===== src/rtl/alu_pkg.sv =====
// Shared opcode/select encodings, FIFO state and decoded-operation record
// for the ALU operand control stage.
package alu_pkg;

    localparam logic [3:0] OP_ADD  = 4'd0;
    localparam logic [3:0] OP_SUB  = 4'd1;
    localparam logic [3:0] OP_AND  = 4'd2;
    localparam logic [3:0] OP_OR   = 4'd3;
    localparam logic [3:0] OP_NOR  = 4'd4;
    localparam logic [3:0] OP_NAND = 4'd5;
    localparam logic [3:0] OP_SLT  = 4'd6;
    localparam logic [3:0] OP_RSUB = 4'd7;

    localparam logic [1:0] SEL_ADD = 2'd0;
    localparam logic [1:0] SEL_AND = 2'd1;
    localparam logic [1:0] SEL_OR  = 2'd2;
    localparam logic [1:0] SEL_SLT = 2'd3;

    typedef enum logic [1:0] {
        ST_EMPTY = 2'd0,
        ST_ONE   = 2'd1,
        ST_FULL  = 2'd2
    } fifo_state_t;

    // Decoded control half of a stored entry; operands are added per WIDTH.
    typedef struct packed {
        logic       inv_x;
        logic       inv_y;
        logic       cin;
        logic [1:0] sel;
    } dec_t;

endpackage


===== src/rtl/alu_op_decode.sv =====
// Opcode -> EX-stage invert/carry/select controls; purely combinational.
// Opcodes with bit 3 set are flagged illegal and decode to all zeros.
module alu_op_decode
    import alu_pkg::*;
(
    input  logic [3:0] op,
    output dec_t       dec,
    output logic       illegal
);

    always_comb begin
        dec     = '0;
        illegal = op[3];
        case (op)
            OP_ADD:  dec = '{1'b0, 1'b0, 1'b0, SEL_ADD};
            OP_SUB:  dec = '{1'b0, 1'b1, 1'b1, SEL_ADD};
            OP_AND:  dec = '{1'b0, 1'b0, 1'b0, SEL_AND};
            OP_OR:   dec = '{1'b0, 1'b0, 1'b0, SEL_OR};
            // NOR/NAND reuse AND/OR on inverted operands (De Morgan)
            OP_NOR:  dec = '{1'b1, 1'b1, 1'b0, SEL_AND};
            OP_NAND: dec = '{1'b1, 1'b1, 1'b0, SEL_OR};
            OP_SLT:  dec = '{1'b0, 1'b1, 1'b1, SEL_SLT};
            OP_RSUB: dec = '{1'b1, 1'b0, 1'b1, SEL_ADD};
            default: dec = '0;
        endcase
    end

endmodule


===== src/rtl/alu_operand_ctrl.sv =====
// Decodes ID ops into a 2-entry skid FIFO feeding EX; 1-cycle latency when empty.
// Backpressure: in_ready (registered) drops only when both entries are held.
module alu_operand_ctrl
    import alu_pkg::*;
#(
    parameter int WIDTH = 16
) (
    input  logic             clk,
    input  logic             reset,
    input  logic             in_valid,
    output logic             in_ready,
    input  logic [3:0]       in_op,
    input  logic [WIDTH-1:0] in_x,
    input  logic [WIDTH-1:0] in_y,
    input  logic             flush,
    output logic             out_valid,
    input  logic             out_ready,
    output logic [WIDTH-1:0] out_x,
    output logic [WIDTH-1:0] out_y,
    output logic             out_inv_x,
    output logic             out_inv_y,
    output logic             out_cin,
    output logic [1:0]       out_sel,
    output logic             out_illegal
);

    typedef struct packed {
        logic [WIDTH-1:0] x;
        logic [WIDTH-1:0] y;
        dec_t             dec;
    } entry_t;

    fifo_state_t state;
    fifo_state_t state_nxt;
    entry_t      head;
    entry_t      tail;
    entry_t      in_ent;
    dec_t        in_dec;
    logic        in_illegal;
    logic        accept;
    logic        consume;
    logic        push;

    alu_op_decode u_decode (
        .op      (in_op),
        .dec     (in_dec),
        .illegal (in_illegal)
    );

    assign in_ent  = '{x: in_x, y: in_y, dec: in_dec};
    assign accept  = in_valid & in_ready;
    assign consume = out_valid & out_ready;
    // Illegal ops complete the handshake but never occupy a slot
    assign push    = accept & ~in_illegal;

    always_comb begin
        state_nxt = state;
        case (state)
            ST_EMPTY: if (push) state_nxt = ST_ONE;
            ST_ONE: begin
                if (push && !consume)      state_nxt = ST_FULL;
                else if (!push && consume) state_nxt = ST_EMPTY;
            end
            ST_FULL:  if (consume) state_nxt = ST_ONE;
            default:  state_nxt = ST_EMPTY;
        endcase
    end

    always_ff @(posedge clk) begin
        if (reset) begin
            state       <= ST_EMPTY;
            in_ready    <= 1'b1;
            out_illegal <= 1'b0;
            head        <= '0;
            tail        <= '0;
        end else if (flush) begin
            state       <= ST_EMPTY;
            in_ready    <= 1'b1;
            out_illegal <= 1'b0;
        end else begin
            state       <= state_nxt;
            in_ready    <= (state_nxt != ST_FULL);
            out_illegal <= accept & in_illegal;
            if (consume) begin
                // FULL shifts the tail forward; ONE refills from input (or goes empty)
                head <= (state == ST_FULL) ? tail : in_ent;
            end else if (push && state == ST_EMPTY) begin
                head <= in_ent;
            end
            if (push && !consume && state == ST_ONE) begin
                tail <= in_ent;
            end
        end
    end

    assign out_valid = (state != ST_EMPTY);

    always_comb begin
        out_x     = '0;
        out_y     = '0;
        out_inv_x = 1'b0;
        out_inv_y = 1'b0;
        out_cin   = 1'b0;
        out_sel   = SEL_ADD;
        if (out_valid) begin
            out_x     = head.x;
            out_y     = head.y;
            out_inv_x = head.dec.inv_x;
            out_inv_y = head.dec.inv_y;
            out_cin   = head.dec.cin;
            out_sel   = head.dec.sel;
        end
    end

endmodule


===== config.mk =====
export PLATFORM = ihp-sg13g2
export DESIGN_NAME = alu_operand_ctrl
export DESIGN_NICKNAME = d
export VERILOG_FILES = /design/src/rtl/alu_pkg.sv /design/src/rtl/alu_op_decode.sv /design/src/rtl/alu_operand_ctrl.sv
export SDC_FILE = /design/constraint.sdc
export NUM_CORES = 1
export LEC_CHECK = 0
export BUFFER_PORTS_ARGS = -buffer_cell sg13g2_buf_2
export CAP_MARGIN = 20
export CORE_UTILIZATION = 61
export DETAILED_ROUTE_END_ITERATION = 7
export PLACE_DENSITY = 0.88
export SLEW_MARGIN = 20
export SYNTH_ARGS = -nofsm -noshare
export SYNTH_HDL_FRONTEND = slang
export SYNTH_SLANG_ARGS = --single-unit

===== constraint.sdc =====
create_clock -name clk -period 2.1 [get_ports clk]
set_clock_uncertainty 0.2 [all_clocks]
set_input_delay 0.21 -clock clk [delete_from_list [all_inputs] [get_ports clk]]
set_output_delay 0.21 -clock clk [all_outputs]
set_load 0.1 [all_outputs]

Word level (Yosys, flattened, before mapping) --
Memories as Yosys holds them, arrays and structs flattened. Index checks and enable logic that the tools add are counted.
Operators by class: reductions and logical operators 12, mux-type cells 15, eq/ne operators 3, bitwise operators 6
Operator list (count):
- $mux W37 | 3
- $mux W16 | 2
- $mux W2 | 5
- $pmux W2 S3 | 1
- $mux W5 | 1
- $and A1 B1 Y1 | 4
- $logic_and A1 B1 Y1 | 4
- $reduce_and A2 Y1 | 2
- $reduce_bool A2 Y1 | 2
- $mux W1 | 3
- $eq A2 B1 Y1 const B | 1
- $eq A2 B2 Y1 const B | 1
- $logic_not A1 Y1 | 2
- $logic_not A2 Y1 | 1
- $ne A2 B2 Y1 const B | 1
- $not A1 Y1 | 2
- $reduce_or A2 Y1 | 1
Storage, ports and cells: memory bits (read-only) 40, bits of input ports 41, memories 1, logic and storage cells 52, register bits 78, output and inout bits 40
Memories:
- (name not given) | depth 8, width 5, read ports 1, clocked after Yosys merged registers in 0, wr ports 0, RTL line alu_op_decode.sv:14 | case (op)

Longest topological paths before layout --
depth in word-level cells 8, gate-level depth with buffers 8, depth with buffers taken out 6

Modules after synthesis --
From an unflattened synthesis, not the netlist that was laid out.
Unflattened totals: cell total of the unflattened synthesis 540, area total of the unflattened synthesis 8097.7 um2
By module, submodules not included:
- alu_operand_ctrl | cells an instance 524, times used 1, area each 7936.2 um2, sequential area each 3821.1 um2
- alu_op_decode | cells an instance 16, times used 1, area each 161.5 um2, sequential area each 0.0 um2

Worst setup path before layout --
OpenSTA, ideal clock, no wires.
path kind register -> output, start point register state[1], end point output port out_x[10], setup slack 0.410 ns, stages on the path, launching flop included 5, arrival 1.280 ns, data required time 1.690 ns, buffers on the path 1, cells stage by stage dfrbpq_1 -> nor2_2 -> inv_1 -> buf_1 -> and2_1
On the way: word-level cells in the longest chain between the ends 2
Ends and longest elaborated chain:
- from (decl) | RTL line alu_operand_ctrl.sv:33 | fifo_state_t state;
- from (signal assigned) | RTL line alu_operand_ctrl.sv:81 | state <= state_nxt;
- $reduce_bool A2 Y1 | RTL line alu_operand_ctrl.sv:96 | assign out_valid = (state != ST_EMPTY);
- via out_valid | RTL line alu_operand_ctrl.sv:16 | output logic out_valid,
- $mux W16 | RTL line alu_operand_ctrl.sv:105 | if (out_valid) begin
- to (decl) | RTL line alu_operand_ctrl.sv:18 | output logic [WIDTH-1:0] out_x,
The timed path passes the listed nets, and every way through them passes these cells.

Worst setup path after layout --
start point input port in_op[3], end point register tail[18] in the netlist's numbering
On the way: word-level cells in the longest chain between the ends 5
Ends and longest elaborated chain:
- from (decl) | RTL line alu_operand_ctrl.sv:12 | input logic [3:0] in_op,
- $not A1 Y1 | RTL line alu_operand_ctrl.sv:54 | assign push = accept & ~in_illegal;
- $and A1 B1 Y1 | RTL line alu_operand_ctrl.sv:54
- $logic_and A1 B1 Y1 (2 in series) | RTL line alu_operand_ctrl.sv:90 | if (push && !consume && state == ST_ONE) begin
- $reduce_and A2 Y1 (no source line)
- to (signal assigned) | RTL line alu_operand_ctrl.sv:91 | tail <= in_ent;
- to (decl) | RTL line alu_operand_ctrl.sv:36 | entry_t tail;
Every way passes these cells. A chain may end at the register's enable or synchronous reset.

==> results.md <==
* Status: finished with violations
* Failing checks: fanout limit
* DIE AREA at 21500 um^2
* Post-synthesis cell area at 7610 um^2
* Largest net degree at the start of global routing at 17
* Metal4 wire len at 794 um
* Hold Path Class: input pin to flop
* VDD IR max at 2960 uV
* H-tree levels at 4
* TritonCTS clock tree: built
* DR DRC count at 0
* Pleak at 0.205 uW
* Core area at 12200 um^2
* WP data required at 2.12 ns
* Final Hold Fails at 0
* Dpl hpwl at 11200 um
* Worst Setup Start Kind: input pin
* Clock root cell: buf_4
* Placer Congestion at 0.487
* Area delta synth->final at 33.2%
* Global Route Usage Sum at 10.0%
* Max-fanout violation count at 1
* Synth unique cells at 25
* First-pass GRT wire length at 24600 um
* Input/output buffers at 80
* Final worst path period share at 95.0%
* Effective utilization at floorplan at 62.4%
* Post-synthesis compound-gate area fraction at 6.01%
* Largest family of logic cells by synthesized area: simple AND/OR/NAND/NOR gates
* Xor/xnor share of the synthesized area at 0.191%
* Count of max-cap constraint violations at 0
* N_diodes at 0
* Post-route ant nets at 0
* Yosys Warn Count at 1
* Aggregate routed wire length at 15500 um
* R2R depth at 9
* Pwr Density at 327 nW/um^2
* Post-Synthesis Cells at 451
* Metal3 routed WL at 5720 um
* R2r setup slk at 0.24 ns
* Io pins at 81
* Placement Rows at 29
* DRT Pass-1 Iters at 5
* Die Ht at 147 um
* Worst Max-Slew Pin Slew at 0.329 ns
* Peak Freq at 501 MHz
* Register Area at 3820 um^2
* Seq/Total Area, Yosys at 50.2%
* Unrepaired setup endpoints after global routing: no
* Die width at 147 um
* Flops & latches, synth at 78
* Simple-gate portion of the synthesized area at 28.5%
* Antenna violations before repair at 0
* Vias in the first global route at 3863
* Initial DRC Count at 257
* Vias at 3824
* Final Max Slew Viols at 0
* Mux contribution to synthesized area at 8.82%
* Fraction of layout cells with a size suffix above 1 at 19.9%
* Worst skew pair latency at 0.33 ns
* Vias/cell at 5.48
* Worst setup EP type: flop
* CP Max Fanout at 8
* Final setup TNS at 0 ns
* Routed len/inst at 22.2 um
* Multi-input logic area at 3310 um^2
* Final net count at 739
* GRT overflow at 0
* Worst-path clk slew at 0.03 ns
* Setup violations, final at 0
* Hold Path Cell Cnt at 3
* Fillers at 458
* Max_slew headroom at 86.9%
* Fin crit period at 2.00 ns
* # Taps at 0
* Crit path kind: input pin to flop
* Wire length on Metal2 at 8990 um
* Sink Count at 78
* Top FF cell, synth: dfrbpq_1
* Total chip power at 3310 uW
* TritonCTS Buffers at 17
* Clock Tree Buf Depth at 2
* Crit path DAT at 2.01 ns
* Synthesized area per cell at 16.9 um^2
[power breakdown]
part / internal, uW / total, uW / switching, uW
logic: 129 / 283 / 154
registers: 2060 / 2080 / 13.7
clock network: 577 / 954 / 378
[critical path, stage by stage]
cell,delay [ns]
dlygate4sd3_1,0.36
buf_2,0.09
nand3b_1,0.11
buf_4,0.10
nand2b_1,0.12
or3_1,0.26
buf_4,0.14
buf_2,0.12
nand2_1,0.05
a21oi_1,0.06
dlygate4sd3_1,0.38
[Yosys cell counts (2+ instances only)]
cell type  count  share of area, %
dfrbpq_1      78                50
nand2_1       78               7.4
nor2_1        74               7.1
a21oi_1       41               4.9
mux2_1        37               8.8
and2_1        34               4.1
nor3_2        30               6.4
buf_1         14               1.3
buf_4         10               1.9
nor3_1        10               1.2
inv_1          8              0.57
buf_8          7               2.2
nand2b_1       5              0.60
nand3_1        5              0.60
o21ai_1        5              0.60
nor2b_1        4              0.48
a221oi_1       2              0.38
buf_2          2              0.24
[layout make-up]
type	count	area share, %
clock inverters	2	0.107
multi-input cells	331	32.6
flip-flops and latches	78	37.7
inverters	8	0.447
clock buffers	17	3.86
repair buffers	184	19.7
tie cells	78	5.58
[what timing repair did]
item | 4_1_cts | 5_1_grt
endpoints found under the setup margin | 0 | 15
setup buffers | 0 | 7
resized for setup | 0 | 1
hold endpoints to repair | 70 | 0
hold buffers | 54 | 0
[stage by stage]
stage | std cells | util [%] | instance area (um^2) | setup slack (ns) | hold slack [ns]
2_1_floorplan | 528 | - | 8170 | 0.410 | 0.0682
3_3_place_gp | 618 | 72.1 | 8800 | 0.411 | 0.0844
3_5_place_dp | 618 | 72.1 | 8800 | 0.309 | 0.0903
4_1_cts | 691 | 82.6 | 10100 | 0.0221 | 0.0157
5_1_grt | 698 | 83.1 | 10100 | 0.00381 | 0.0427
6_report | 698 | 83.1 | 10100 | 0.105 | 0.0523
[metal layers]
metal	track usage [%]	up-vias	part of all wire, %
Metal5	0	-	0.14
Metal4	0.450	4	5.1
Metal3	13.1	130	37
Metal2	28.5	1737	58
Metal1	-	1953	-
[path summary, 6_finish.rpt]
kind / startpoint / endpoint
worst max-delay path: in_op[3] / tail[18]
worst max register to register: in_ready / tail[18]
worst min register to register: tail[9] / tail[9]
worst min-delay path: reset / tail[3]
[cells by family (layout without fill, tap and decap cells)]
family	Yosys count	after routing
buf+inv	41	211
xor+xnor	1	1
flops	78	78
compound gates	49	49
simple gates	244	244
mux	37	37
other cells	1	78
[cell usage in the layout (no fill, tap or decap)]
master and count:
nand2b_1 5, tiehi 78, nor2b_2 1, xnor2_1 1
nor2_2 1, buf_2 87, and2_1 34, buf_1 41
nand3_1 5, a21oi_1 41, o21ai_1 5, inv_1 9
nor3_1 10, a221oi_1 2, a22oi_1 1, mux2_1 37
nor3_2 30, buf_4 3, inv_2 1, or3_1 1
dfrbpq_1 78, nand2_1 78, nand3b_1 1, nor2b_1 4
buf_8 16, dlygate4sd3_1 54, nor2_1 74
[registers in the layout, indices dropped and copies added, names as in the netlist]
name,cells
out_illegal,1
head,37
tail,37
state,2
in_ready,1
No activity file was read; power rests on OpenSTA's default activity.
